File: config.mk
export PLATFORM = ihp-sg13g2
export DESIGN_NAME = mod_counter_nb
export DESIGN_NICKNAME = d
export VERILOG_FILES = /design/src/rtl/counter_pkg.sv /design/src/rtl/mod_prescaler.sv /design/src/rtl/mod_counter_nb.sv
export SDC_FILE = /design/constraint.sdc
export NUM_CORES = 1
export LEC_CHECK = 0
export ABC_AREA = 1
export BUFFER_PORTS_ARGS = -buffer_cell sg13g2_buf_2
export CAP_MARGIN = 5
export CORE_MARGIN = 24
export CORE_UTILIZATION = 45
export CTS_CLUSTER_DIAMETER = 60
export DETAILED_ROUTE_END_ITERATION = 12
export GPL_TIMING_DRIVEN = 0
export PLACE_DENSITY = 0.64
export SETUP_SLACK_MARGIN = 0.05
export SLEW_MARGIN = 20
export SYNTH_ARGS = -nofsm -noshare
export SYNTH_HDL_FRONTEND = slang
export SYNTH_SLANG_ARGS = --single-unit
File: constraint.sdc
create_clock -name clk -period 2.9 [get_ports clk]
set_clock_uncertainty 0.15 [all_clocks]
set_input_delay 0.145 -clock clk [delete_from_list [all_inputs] [get_ports clk]]
set_output_delay 0.145 -clock clk [all_outputs]
set_load 0.005 [all_outputs]
File: src/rtl/counter_pkg.sv
// Shared definitions for the programmable counter: run-mode encodings,
// one-shot FSM states and a width helper for the prescaler.
package counter_pkg;

   localparam logic [1:0] MODE_WRAP    = 2'b00;
   localparam logic [1:0] MODE_SAT     = 2'b01;
   localparam logic [1:0] MODE_ONESHOT = 2'b10;

   typedef enum logic [1:0] {
      ST_IDLE = 2'd0,
      ST_RUN  = 2'd1,
      ST_DONE = 2'd2
   } os_state_t;

   // Bits needed to hold 0..value-1.
   function automatic int clog2(input int value);
      int res;
      int v;
      res = 0;
      v   = value - 1;
      while (v > 0) begin
         res++;
         v = v >> 1;
      end
      return res;
   endfunction

endpackage

File: src/rtl/mod_prescaler.sv
// Divides enabled cycles by PRESCALE and emits a one-cycle step strobe.
// With PRESCALE=1 the counter stays at zero and step simply follows en.
module mod_prescaler
   import counter_pkg::*;
#(
   parameter int PRESCALE = 1
) (
   input  logic clk,
   input  logic rst_n,
   input  logic ena,
   input  logic en,
   input  logic sync_clr,
   output logic step
);

   localparam int PW = (clog2(PRESCALE) < 1) ? 1 : clog2(PRESCALE);
   localparam logic [PW-1:0] LAST = PW'(PRESCALE - 1);

   logic [PW-1:0] cnt;

   // NOTE: sequential state uses non-blocking assignments so every register
   // samples the pre-edge values, regardless of statement order.
   always_ff @(posedge clk) begin
      if (!rst_n) begin
         cnt <= '0;
      end else if (ena) begin
         if (sync_clr || (en && (cnt == LAST))) begin
            cnt <= '0;
         end else if (en) begin
            cnt <= cnt + PW'(1);
         end
      end
   end

   assign step = en && (cnt == LAST);

endmodule

File: src/rtl/mod_counter_nb.sv
// Parametrised up/down counter with modulus, prescaler, load, clear and
// wrap / saturate / one-shot run modes; tc is a registered one-cycle pulse.
module mod_counter_nb
   import counter_pkg::*;
#(
   parameter int WIDTH    = 8,
   parameter int MODULUS  = 2 ** WIDTH,
   parameter int PRESCALE = 1
) (
   input  logic             clk,
   input  logic             rst_n,
   input  logic             ena,
   input  logic             en,
   input  logic             up_dn,
   input  logic [1:0]       mode,
   input  logic             start,
   input  logic             load,
   input  logic [WIDTH-1:0] load_val,
   input  logic             clr,
   output logic [WIDTH-1:0] count,
   output logic             tc,
   output logic             at_term,
   output logic             busy
);

   localparam logic [WIDTH:0]   MAX_EXT = (WIDTH + 1)'(MODULUS - 1);
   localparam logic [WIDTH-1:0] MAX     = MAX_EXT[WIDTH-1:0];

   os_state_t        state;
   os_state_t        state_nx;
   logic             step;
   logic             os_start;
   logic             sync_clr;
   logic [WIDTH:0]   cnt_ext;
   logic [WIDTH:0]   term_ext;
   logic [WIDTH:0]   moved;
   logic             moved_hits;
   logic [WIDTH-1:0] load_clamped;
   logic [WIDTH-1:0] count_nx;
   logic             tc_nx;

   assign os_start = start && (mode == MODE_ONESHOT);
   assign sync_clr = clr || load || os_start;

   mod_prescaler #(
      .PRESCALE (PRESCALE)
   ) u_prescaler (
      .clk      (clk),
      .rst_n    (rst_n),
      .ena      (ena),
      .en       (en),
      .sync_clr (sync_clr),
      .step     (step)
   );

   // Arithmetic one bit wider than count so neither the clamp nor the
   // candidate next value can alias back into range.
   always_comb begin
      cnt_ext      = {1'b0, count};
      term_ext     = up_dn ? MAX_EXT : '0;
      moved        = up_dn ? (cnt_ext + 1'b1) : (cnt_ext - 1'b1);
      moved_hits   = (moved == term_ext);
      load_clamped = ({1'b0, load_val} > MAX_EXT) ? MAX : load_val;
   end

   assign at_term = (cnt_ext == term_ext);

   // NOTE: every combinational output gets a default first, so no path
   // leaves a signal unassigned and no latch is inferred.
   always_comb begin
      count_nx = count;
      tc_nx    = 1'b0;
      if (clr) begin
         count_nx = '0;
      end else if (load) begin
         count_nx = load_clamped;
      end else if (os_start) begin
         count_nx = up_dn ? '0 : MAX;
      end else if (step) begin
         case (mode)
            MODE_SAT: begin
               if (!at_term) begin
                  count_nx = moved[WIDTH-1:0];
                  tc_nx    = moved_hits;
               end
            end
            MODE_ONESHOT: begin
               if ((state == ST_RUN) && !at_term) begin
                  count_nx = moved[WIDTH-1:0];
                  tc_nx    = moved_hits;
               end
            end
            default: begin
               if (at_term) begin
                  count_nx = up_dn ? '0 : MAX;
                  tc_nx    = 1'b1;
               end else begin
                  count_nx = moved[WIDTH-1:0];
               end
            end
         endcase
      end
   end

   always_ff @(posedge clk) begin
      if (!rst_n) begin
         count <= '0;
         tc    <= 1'b0;
      end else if (ena) begin
         count <= count_nx;
         tc    <= tc_nx;
      end
   end

   always_ff @(posedge clk) begin
      if (!rst_n) begin
         state <= ST_IDLE;
      end else if (ena) begin
         state <= state_nx;
      end
   end

   // A RUN that is already parked on terminal (e.g. after a load) also
   // retires to DONE so the FSM cannot stall in RUN.
   always_comb begin
      state_nx = state;
      if ((mode != MODE_ONESHOT) || clr) begin
         state_nx = ST_IDLE;
      end else if (load) begin
         state_nx = state;
      end else if (start) begin
         state_nx = ST_RUN;
      end else if ((state == ST_RUN) && step && (at_term || moved_hits)) begin
         state_nx = ST_DONE;
      end
   end

   always_comb begin
      busy = (state == ST_RUN) && (mode == MODE_ONESHOT);
   end

endmodule

**Word level (Yosys, flattened, before mapping)**

Index checks and enable logic that the tools add are counted.

- Register bits after elaboration: 12
- Input bits: 18
- Output and inout port bits: 11
- Logic and storage cells: 60

- Add/sub/neg operators: 3
- Equal/unequal tests: 9
- Muxes and demuxes: 25
- Bitwise operators: 1
- Reduce and logical (&&, ||, !) cells: 18

Operator list:

| kind | count |
|---|---|
| 8-bit 2-to-1 mux | 9 |
| 8-bit case mux with 2 select lines | 1 |
| 8-bit by 1-bit adder with 9-bit output (second input constant) | 1 |
| 9-bit by 8-bit equality test with 1-bit output | 1 |
| 1-bit 2-to-1 mux | 9 |
| 9-bit 2-to-1 mux | 1 |
| 8-bit by 1-bit subtractor with 9-bit output (second input constant) | 1 |
| 8-bit equality test | 1 |
| 2-bit 2-to-1 mux | 4 |
| 1-bit logical AND | 6 |
| 1-bit logical OR | 5 |
| 5-bit by 4-bit != test with 1-bit output (second input constant) | 1 |
| 5-bit != test (second input constant) | 1 |
| 2-bit by 1-bit equality test with 1-bit output (second input constant) | 2 |
| 4-bit AND reduction | 1 |
| 4-bit nonzero test | 1 |
| 3-bit AND reduction | 1 |
| 3-bit nonzero test | 1 |
| 2-bit equality test (second input constant) | 1 |
| 2-bit by 1-bit != test with 1-bit output (second input constant) | 1 |
| 2-bit != test (second input constant) | 1 |
| 1-bit case mux with 2 select lines | 1 |
| 2-bit AND reduction | 1 |
| 2-bit nonzero test | 1 |
| 3 further kinds | 3 |

**Logic depth before layout (Yosys ltp)**

Gate-level depths: netlist (run 1).

- Word-level depth: 10
- Gate-level depth with buffers: 17

**Cells and area by module**

From an unflattened synthesis (run 1), not the netlist that was laid out.

- Cells, all modules: 184
- Area total of the unflattened synthesis: 2,062.9 um^2

By module, submodules not included:

| module | instances | cells each | area each (um^2) | seq. area each (um^2) |
|---|---|---|---|---|
| mod_counter_nb | 1 | 176 | 1,950.4 | 538.9 |
| mod_prescaler | 1 | 8 | 112.5 | 49.0 |

**Worst setup path before layout (run 1)**

No wires, ideal clock.

- Path type: reg-to-reg
- From: register count[4]
- To: register state[0]
- Library setup time: 122 ps
- Arrival: 1,155 ps
- Data required time: 2,628 ps
- Path slack: 1,473 ps
- Cell stages (with the launch flop): 15
- Period minus slack after synthesis: 1,427 ps
- Cell sequence: dfrbpq_1 xnor2_1 nor2b_2 nand2_2 nand2_2 nand3_1 nand2_2 nand2_2 nand2_2 nand2_2 nand3_1 nand2_1 nand2_2 nand2_2 a21oi_2

- Word-level cells in the longest chain between the ends: 7
- Elaborated cells between the ends (all ways): 9

Ends and longest elaborated chain:

| what | line | RTL |
|---|---|---|
| start: declaration | mod_counter_nb.sv:20 | `output logic [WIDTH-1:0] count,` |
| start signal: assignment | mod_counter_nb.sv:110 | `count <= count_nx;` |
| 8-bit by 1-bit subtractor with 9-bit output / 8-bit by 1-bit adder with 9-bit output (equally long branches) | mod_counter_nb.sv:61 | `moved = up_dn ? (cnt_ext + 1'b1) : (cnt_ext - 1'b1);` |
| 9-bit 2-to-1 mux | mod_counter_nb.sv:61 |  |
| 9-bit by 8-bit equality test with 1-bit output | mod_counter_nb.sv:62 | `moved_hits = (moved == term_ext);` |
| 1-bit logical OR (*) | mod_counter_nb.sv:133 | `end else if ((state == ST_RUN) && step && (at_term \|\| moved_hits)) begin` |
| 1-bit logical AND (*) | mod_counter_nb.sv:133 |  |
| 3-bit nonzero test (no source line) (*) | n/a |  |
| 3-bit AND reduction (no source line) (*) | n/a |  |
| end signal: assignment | mod_counter_nb.sv:119 | `state <= state_nx;` |
| end: declaration | mod_counter_nb.sv:29 | `os_state_t state;` |

Mark *: on every way between the ends. The rest lies on a longest branch, timed or not.
A chain may end at the register's enable or synchronous reset.

**Final worst setup path (run 1)**

- From: input up_dn
- To: register count[7]

- Word-level cells in the longest chain between the ends: 8
- Elaborated cells between the ends (all ways): 17

Ends and longest elaborated chain:

| what | line | RTL |
|---|---|---|
| start: declaration | mod_counter_nb.sv:14 | `input logic up_dn,` |
| 8-bit 2-to-1 mux | mod_counter_nb.sv:60 | `term_ext = up_dn ? MAX_EXT : '0;` |
| 8-bit equality test | mod_counter_nb.sv:66 | `assign at_term = (cnt_ext == term_ext);` |
| 8-bit 2-to-1 mux | mod_counter_nb.sv:94 | `if (at_term) begin` |
| 8-bit case mux with 2 select lines | mod_counter_nb.sv:80 | `case (mode)` |
| 8-bit 2-to-1 mux | mod_counter_nb.sv:79 | `end else if (step) begin` |
| 8-bit 2-to-1 mux | mod_counter_nb.sv:77 | `end else if (os_start) begin` |
| 8-bit 2-to-1 mux | mod_counter_nb.sv:75 | `end else if (load) begin` |
| 8-bit 2-to-1 mux | mod_counter_nb.sv:73 | `if (clr) begin` |

Several ways; a longest one is shown, not always the timed one. The select of a mux whose other input is x is not followed.

==> results by group, run 1 <==
Layout
  – Net count, final: between 200 and 300
  – Layout area overhead: 17.11%
  – Final core occ: 0.5495
  – Fin area: ~2600 sq um
  – Share of cells above drive strength 1: 0.2565
  – Diode count: 0
  – Non-Filler Instances: 230

Worst setup path
  – WP data required: 2.80 ns
  – Critical path peak fanout: 8
  – Critical path class: in -> reg
  – CP arrival: 1.75 ns
  – Crit end category: register
  – Crit path launch type: input pin

Power and ir drop
  – PwrDens: approximately 160 nW/um^2
  – Total power: about 430 uW
  – Peak VDD IR: 2.136 mV
  – P_leak: ~140 nW

STA
  – Slew HR: 0.9016
  – # setup viols final: 0
  – Setup TNS: 0 ns
  – Least-Margin Pin Slew: about 0.25 ns
  – Fin. Hold Viols: 0
  – Minimum clock period: 1.845 ns
  – Final period util: 0.6361
  – Fmax: between 500 and 600 MHz
  – Tightest hold margin: 0.02443 ns
  – Max-fanout violation count: 0
  – Pins Over Slew Limit: 0
  – Final worst slack: 1.055 ns
  – RSZ-0062 raised after global routing: no

CTS
  – PostCTS Resize Cnt: 0
  – Cts bufs inserted: 3
  – CTS tree: built
  – Hold buffer count at CTS: 0
  – Clock latency on the worst-skew pair: roughly 0.17 ns
  – Reg clk slew, reported paths: 0.04 ns
  – Htree depth: 1
  – CTS sink count: 12
  – Clk buf depth: 2
  – Postcts setup bufs: 0
  – Root Driver: buf_4

Status
  – Status: complete, no violations

Floorplan
  – Row count: 18
  – Die width: roughly 120 um
  – I/O pin count: 29
  – Chip height: roughly 120 um
  – Die area: approximately 14,000 sq um
  – Starting density of the core: 0.4692
  – Core area: approximately 4800 sq um
  – Tapcells: 0

Global routing
  – First-pass GRT wire length: 7833 um
  – Number of global-route vias before repair: 1,297
  – Grt ovf: 0
  – Initial antenna violation count: 0
  – Tot GR Track Use: 0.04984
  – Largest net degree at the start of global routing: 9

Place
  – PortBufs: 27
  – Post-placement cell count: between 200 and 250
  – Placed inst area: 2576 sq um
  – Worst slack at placement: between 0.8 and 0.9 ns
  – Detail Placement HPWL: around 4100 um
  – RePlAce Congestion: between 0.4 and 0.5

Yosys
  – Syn Area/Cell: ~12 sq um
  – XOR/XNOR share of the synthesized area: 0.07786
  – Synth Register Bits: 12
  – Mux cell area share after synthesis: 0
  – Synth area leaders: dfrbpq_1 (26%), a21oi_1 (8.5%), nand2_1 (8.1%)
  – Simple-Gate Fraction of Synth Area: 0.3496
  – Largest family of logic cells by synthesized area: simple AND/OR/NAND/NOR gates
  – Yosys warns: 1
  – Mapped Cells: 187
  – Cell variety after synth: 25
  – Seq/Total Area, Yosys: 0.2628
  – Synth area leader: dfrbpq_1
  – Synthesized area: approximately 2200 sq um
  – Post-synthesis compound-gate area fraction: 0.1971
  – Synth top area share: 0.2628

Detailed routing
  – Vias per inst: 5.622
  – Residual DRC: 0
  – Post-route antenna net violation count: 0
  – Pre-Repair DR Iteration Count: 4
  – Final wirelength: ~4900 um
  – Vias post-DR: between 1,000 and 1,500
  – 1st-iter DRT viols: 90
  – Average wire per standard cell: 21.32 um

Hold path
  – Hold crit path type: in -> reg

Flow run
  – MaxCap Viol Count: 0
==> critical path: stages <==
cell and delay, ns:
buf_16 0.06, buf_16 0.06, buf_1 0.20, xnor2_1 0.25
nand3_1 0.15, nor3_2 0.09, nand2_2 0.10, o21ai_1 0.10
nand2_1 0.07, nand2_2 0.06, buf_1 0.22, nor2_2 0.12
nand3_1 0.06, a21oi_1 0.06
==> final cells by class <==
type | instances | area (sq um)
Tie cell | 12 | 87.09
Clock buffer | 3 | 43.55
Inverter | 27 | 154.2
Sequential cell | 12 | 587.9
Buffer | 2 | 90.72
Timing Repair Buffer | 29 | 259.5
Multi-Input combinational cell | 145 | 1397
Fill cell | 319 | 2148
==> sequential cells by signal, summed over array words and instances (netlist names) <==
register and cells:
state 2, tc 1, count 8, u_prescaler.cnt 1
==> synth_stat cells <==
cell      instances
nor3_2            1
inv_2             1
nand2b_2          1
a21oi_1          21
nor2b_1           2
inv_4             1
nor3_1            3
nand3_1          16
xnor2_1           9
buf_16            2
nand2_2          15
nor2_2            3
inv_1            25
nand3b_1          1
nand2b_1          6
xor2_1            3
a21o_1            2
o21ai_1          20
nand2_1          25
nor4_1            1
nor2b_2           2
tiehi             1
nor2_1           11
a21oi_2           3
dfrbpq_1         12
==> where the power goes <==
group	internal (mW)	total [mW]	switching (mW)
Clock	0.0380	0.0720	0.0338
Sequential	0.232	0.239	0.00650
Combinational	0.0485	0.115	0.0660
==> cell usage in the layout (no fill, tap or decap), drive strengths merged <==
master,count
nand2b,7
dfrbpq,12
inv,27
tiehi,12
a21oi,24
xor2,3
nor3,4
nor2,14
xnor2,9
o21ai,20
nand2,40
nand3,16
a21o,2
buf,34
nor2b,4
nand3b,1
nor4,1
==> kinds of logic after synthesis <==
kind of cell / count (synthesis)
other: 1
buffers and inverters: 29
flip-flops: 12
XOR/XNOR: 12
AO/OA/AOI/OAI: 46
AND/OR/NAND/NOR: 87
==> layer usage <==
layer   track usage  wire [um]
Metal2       0.1357       2744
Metal3      0.07046       1996
Metal5            0          0
Metal4     0.001347        161
==> path summary, 6_finish.rpt <==
| path | from | to | slack (ns) | cells past startpoint |
|---|---|---|---|---|
| worst min-delay path | rst_n | count[3] | 0.02 | 3 |
| worst min register to register | u_prescaler.cnt | u_prescaler.cnt | 0.13 | 2 |
| worst max-delay path | up_dn | count[7] | 1.06 | 14 |
| worst max register to register | count[3] | count[7] | 1.17 | 11 |
No activity file was read; power rests on OpenSTA's default activity.
==> run 2, diff against run 1 <==
--- a/config.mk
+++ b/config.mk
@@ -13,7 +13,7 @@
 export CTS_CLUSTER_DIAMETER = 60
 export DETAILED_ROUTE_END_ITERATION = 12
 export GPL_TIMING_DRIVEN = 0
-export PLACE_DENSITY = 0.64
+export PLACE_DENSITY = 0.67
 export SETUP_SLACK_MARGIN = 0.05
 export SLEW_MARGIN = 20
 export SYNTH_ARGS = -nofsm -noshare
==> constraint.sdc (replaced) <==
create_clock -name clk -period 1.55 [get_ports clk]
set_clock_uncertainty 0.15 [all_clocks]
set_input_delay 0.0775 -clock clk [delete_from_list [all_inputs] [get_ports clk]]
set_output_delay 0.0775 -clock clk [all_outputs]
set_load 0.005 [all_outputs]
==> run 2 against run 1 <==
Against the previous run: clock power grew 88%; design area grew 11%; non-clock buffer count grew 24; first-iteration DRC count shrank 1.1%; combinational power grew 130%; register-to-register slack lost 1.1 ns; highest routed layer unchanged.
==> results by group, run 2 (synthesis results as in run 1) <==
STA
  – # setup viols final: 0
  – Minimum clock period: about 1.5 ns
  – Pins Over Slew Limit: 0
  – Max-fanout violation count: 0
  – Setup TNS: 0 ns
  – Least-Margin Pin Slew: about 0.19 ns
  – Final period util: 0.9710
  – RSZ-0062 raised after global routing: yes
  – Final worst slack: between 0.04 and 0.05 ns
  – Fin. Hold Viols: 0
  – Slew HR: 0.9236
  – Fmax: 664.4 MHz
  – Tightest hold margin: 0.009947 ns

Layout
  – Largest regs: count: 8 flops, state: 2 flops
  – Layout area overhead: 30.17%
  – Share of cells above drive strength 1: 0.3307
  – Final core occ: 0.6107
  – Max reg flops: 8
  – Diode count: 0
  – Commonest non-fill, non-tap cell in the layout: buf_2
  – Net count, final: roughly 270
  – Biggest register: count
  – Most frequent cells in the layout: buf_2 (32), inv_1 (24), nand2_2 (23)

Power and ir drop
  – Peak VDD IR: 2.584 mV
  – Internal: 628.8 uW
  – P_leak: roughly 130 nW
  – Switching part of the total power: 0.2523
  – Sw Pwr: between 200 and 250 uW
  – PwrDens: approximately 290 nW/um^2
  – Total power: around 840 uW
  – Clk pwr share: 0.160
  – Seq pwr share: 0.531
  – Gate power share: 0.309

CTS
  – Htree depth: 1
  – Root Driver: buf_4
  – Reg clk slew, reported paths: 0.05 ns
  – CTS tree: built
  – Clk buf depth: 2
  – Clock latency on the worst-skew pair: between 0.15 and 0.2 ns
  – CTS sink count: 12
  – Cts bufs inserted: 3

Place
  – PortBufs: 27
  – RePlAce Congestion: 0.4968
  – Detail Placement HPWL: approximately 4000 um
  – Worst slack at placement: -0.3529 ns

Worst setup path
  – Crit path launch type: register
  – Bufs and invs on worst path: 2
  – Top delay family on crit path: simple AND/OR/NAND/NOR gates
  – CP max stage delay: around 0.2 ns
  – Crit-path slowest cell: dfrbpq_2
  – CP cell instances: inv_1, nor2_2, a21oi_2, inv_1, nand2_2, nand2_2, nand2_1, nand2_2, xor2_1, nand2_2, a21oi_2, nand3_1, nand2_1, nand2_2, a21oi_1
  – CP arrival: between 1 and 1.5 ns
  – Critical path class: reg -> reg
  – Crit end category: register
  – Critical path peak fanout: 3
  – WP data required: 1.44 ns
  – Slack of the worst reg-to-reg path: around 0.045 ns
  – Most common cell on crit path: nand2_2

Floorplan
  – I/O pin count: 29
  – Starting density of the core: 0.4692
  – Core area: about 4800 sq um
  – Die width: 118.5 um
  – Tapcells: 0
  – Row count: 18
  – Chip height: 118.5 um
  – Die area: 14,040 sq um

Detailed routing
  – Final wirelength: approximately 5000 um
  – 1st-iter DRT viols: a little under 90
  – Vias post-DR: approximately 1,400
  – Pre-Repair DR Iteration Count: 4
  – Residual DRC: 0
  – Average wire per standard cell: 19.75 um
  – Vias per inst: roughly 5.5
  – Post-route antenna net violation count: 0

Global routing
  – Largest net degree at the start of global routing: 9
  – First-pass GRT wire length: 7905 um
  – Initial antenna violation count: 0
  – Number of global-route vias before repair: around 1,400
  – Tot GR Track Use: 0.04984
  – Grt ovf: 0

Flow run
  – MaxCap Viol Count: 0

Status
  – Status: complete, no violations

Hold path
  – Hold crit path type: in -> reg
## run 2: cell count changes in the layout (fill, tap and decap cells not counted), sizes merged
cell	delta
buf	+22
dlygate4sd3	+2
## run 2: worst register-to-register path, stage by stage, from the launching register on
cell and delay (ns):
dfrbpq_2 0.20, inv_1 0.05, nor2_2 0.10, a21oi_2 0.06, inv_1 0.06, nand2_2 0.06, nand2_2 0.04, nand2_1 0.06
nand2_2 0.05, xor2_1 0.13, nand2_2 0.09, a21oi_2 0.09, nand3_1 0.09, nand2_1 0.05, nand2_2 0.05, a21oi_1 0.06
## run 2: stage by stage
stage,cells,cell area [sq um]
final,254,2912
after global placement,225,2562
after floorplan,198,2317
after global routing,254,2912
after detailed placement,227,2576
after CTS,247,2827
## run 2: worst paths after layout
check | from | end | depth (start not counted)
max | count[1] | tc | 15
min | ena | u_prescaler.cnt | 4
max reg2reg | count[1] | tc | 15
min reg2reg | u_prescaler.cnt | u_prescaler.cnt | 2
## run 2: layout make-up
cell class / count / area [sq um]
Timing Repair Buffer: 53 / 493.5
Buffer: 2 / 90.72
Multi-Input combinational cell: 145 / 1446
Inverter: 27 / 156.0
Tie cell: 12 / 87.09
Fill cell: 287 / 1856
Sequential cell: 12 / 595.1
Clock buffer: 3 / 43.55
## run 2: timing repair
action	in CTS	in global routing
pin swaps	12	16
hold buffers	2	0
hold endpoints to repair	6	0
setup endpoints to repair	10	10
setup buffers	15	7
resized for setup	18	5
## run 2: per-layer routing
layer   wire length [um]  up-vias  global-route usage
Metal5                 0        -                   0
Metal4               139        0                   0
Metal3              1996       34             0.06867
Metal1                 -      738                   -
Metal2              2881      617              0.1394
## run 2: power groups by stage
| stage | registers [mW] | logic, mW | clock network [mW] |
|---|---|---|---|
| 6_report | 0.446 | 0.260 | 0.135 |
| 5_1_grt | 0.447 | 0.289 | 0.154 |
| 4_1_cts | 0.446 | 0.247 | 0.142 |
| 3_5_place_dp | 0.452 | 0.211 | 0 |
| 3_3_place_gp | 0.451 | 0.204 | 0 |
| 2_1_floorplan | 0.449 | 0.153 | 0 |
==> run 3, diff against run 2 <==
--- a/config.mk
+++ b/config.mk
@@ -8,7 +8,7 @@
 export ABC_AREA = 1
 export BUFFER_PORTS_ARGS = -buffer_cell sg13g2_buf_2
 export CAP_MARGIN = 5
-export CORE_MARGIN = 24
+export CORE_MARGIN = 20
 export CORE_UTILIZATION = 45
 export CTS_CLUSTER_DIAMETER = 60
 export DETAILED_ROUTE_END_ITERATION = 12
==> run 3 against run 2 <==
Against the previous run: core utilization increased by 7.7 points; worst hold slack improved by 0.0064 ns; first-iteration DRC count rose by 7.9%; non-clock buffer count increased by 17; register-to-register slack hardly changed; critical path depth up 1; maximum frequency about the same.
==> results by group, run 3 (synthesis results as in run 1) <==
Status
  – Status: complete, no violations

Global routing
  – Grt ovf: 0
  – Initial antenna violation count: 0
  – First-pass GRT wire length: 8395 um
  – Tot GR Track Use: 0.06011
  – Largest net degree at the start of global routing: 9
  – Number of global-route vias before repair: roughly 1,400

Place
  – PortBufs: 27
  – Post-placement cell count: roughly 230
  – Worst slack at placement: -0.3603 ns
  – Detail Placement HPWL: slightly above 4000 um
  – RePlAce Congestion: ~0.53
  – Placed inst area: 2576 sq um

Detailed routing
  – Average wire per standard cell: ~20 um
  – 1st-iter DRT viols: between 90 and 100
  – WL Metal2: 3140 um
  – WL Metal4: approximately 220 um
  – Routed Metal3 length: around 2100 um
  – Vias per inst: 5.391
  – Post-route antenna net violation count: 0
  – Vias post-DR: approximately 1,500
  – Pre-Repair DR Iteration Count: 4
  – Residual DRC: 0
  – Final wirelength: roughly 5500 um

STA
  – RSZ-0062 raised after global routing: yes
  – # setup viols final: 0
  – Fin. Hold Viols: 0
  – Final worst slack: between 0.04 and 0.05 ns
  – Minimum clock period: roughly 1.5 ns
  – Max-fanout violation count: 0
  – Least-Margin Pin Slew: 0.1995 ns
  – Final period util: 0.9702
  – Setup TNS: 0 ns
  – Fmax: around 660 MHz
  – Slew HR: 0.9204
  – Tightest hold margin: between 0.015 and 0.02 ns
  – Pins Over Slew Limit: 0

Floorplan
  – Die area: between 10,000 and 15,000 sq um
  – Row count: 17
  – Die width: 110.5 um
  – I/O pin count: 29
  – Starting density of the core: 0.4968
  – Tapcells: 0
  – Core area: 4503 sq um
  – Chip height: about 110 um

CTS
  – Htree depth: 1
  – Clock latency on the worst-skew pair: between 0.15 and 0.2 ns
  – CTS sink count: 12
  – Reg clk slew, reported paths: around 0.05 ns
  – Cts bufs inserted: 3
  – CTS tree: built
  – Root Driver: buf_4
  – Clk buf depth: 2

Worst setup path
  – Reg2reg start: count[1]
  – Crit-path slowest cell: dfrbpq_2
  – Critical Path Source: count[1]
  – CP max stage delay: between 0.2 and 0.25 ns
  – Crit end category: register
  – CP cell instances: inv_4, nor2_2, a21oi_2, nand2b_2, nand2_2, nand2_2, buf_1, xor2_1, nor2_1, nand2_1, nand2_2, nand3_1, nand2_1, nand2_2, nand2_2, a21oi_2
  – CP arrival: 1.41 ns
  – Crit path launch type: register
  – Critical path class: reg -> reg
  – Most common cell on crit path: nand2_2
  – Critical path peak fanout: 4
  – WP data required: around 1.5 ns

Layout
  – Layout area overhead: 38.44%
  – Final core occ: 0.6878
  – Non-Filler Instances: between 200 and 300
  – Biggest register: count
  – Most frequent cells in the layout: buf_1 (33), buf_2 (32), nand2_2 (24)
  – Net count, final: a little under 300
  – Largest regs: count: 8 flops, state: 2 flops
  – Commonest non-fill, non-tap cell in the layout: buf_1
  – Diode count: 0
  – Fin area: about 3100 sq um
  – Max reg flops: 8
  – Share of cells above drive strength 1: 0.3506

Power and ir drop
  – Total power: just under 900 uW
  – P_leak: 104.3 nW
  – PwrDens: between 200 and 300 nW/um^2
  – Peak VDD IR: around 4.5 mV

Hold path
  – Hold path start: load_val[5]
  – Hold crit path type: in -> reg

Flow run
  – MaxCap Viol Count: 0
## run 3: layer usage
| layer | track usage | vias up | share of wire |
|---|---|---|---|
| Metal4 | 0.001957 | 0 | 0.040 |
| Metal2 | 0.1648 | 637 | 0.57 |
| Metal5 | 0 | - | 0 |
| Metal1 | - | 779 | - |
| Metal3 | 0.08444 | 45 | 0.39 |
## run 3: worst paths after layout
path / endpoint / slack, ns / cells past startpoint
worst max-delay path: state[0] / 0.05 / 16
worst min-delay path: count[5] / 0.02 / 4
worst max register to register: state[0] / 0.05 / 16
worst min register to register: u_prescaler.cnt / 0.13 / 2
## run 3: worst max-delay path, delay by kind of cell, from the launching register on
family,cells,cell delay (ns)
xor gates and xnor gates,1,0.09
AOI/OAI and AO/OA,2,0.15
and+or+nand+nor,11,0.66
DFF,1,0.22
buffers and inverters,2,0.11
## run 3: cell type report
cell class | count | area (sq um)
plain buffers | 2 | 90.72
repair buffers | 70 | 626.0
fillers | 256 | 1406
flip-flops and latches | 12 | 600.6
tie cells | 12 | 87.09
clock buffers | 3 | 43.55
inverters | 27 | 174.2
multi-input cells | 145 | 1475
## run 3: timing repair
| item | in CTS | in global routing |
|---|---|---|
| endpoints found under the hold margin | 7 | 0 |
| resized for setup | 21 | 19 |
| endpoints found under the setup margin | 11 | 11 |
| hold buffers | 3 | 0 |
| pin swaps | 14 | 21 |
| setup buffers | 21 | 18 |
## run 3: where the power goes
group          internal (mW)  switching (mW)
logic                  0.138           0.159
clock network         0.0713          0.0677
registers              0.438          0.0114
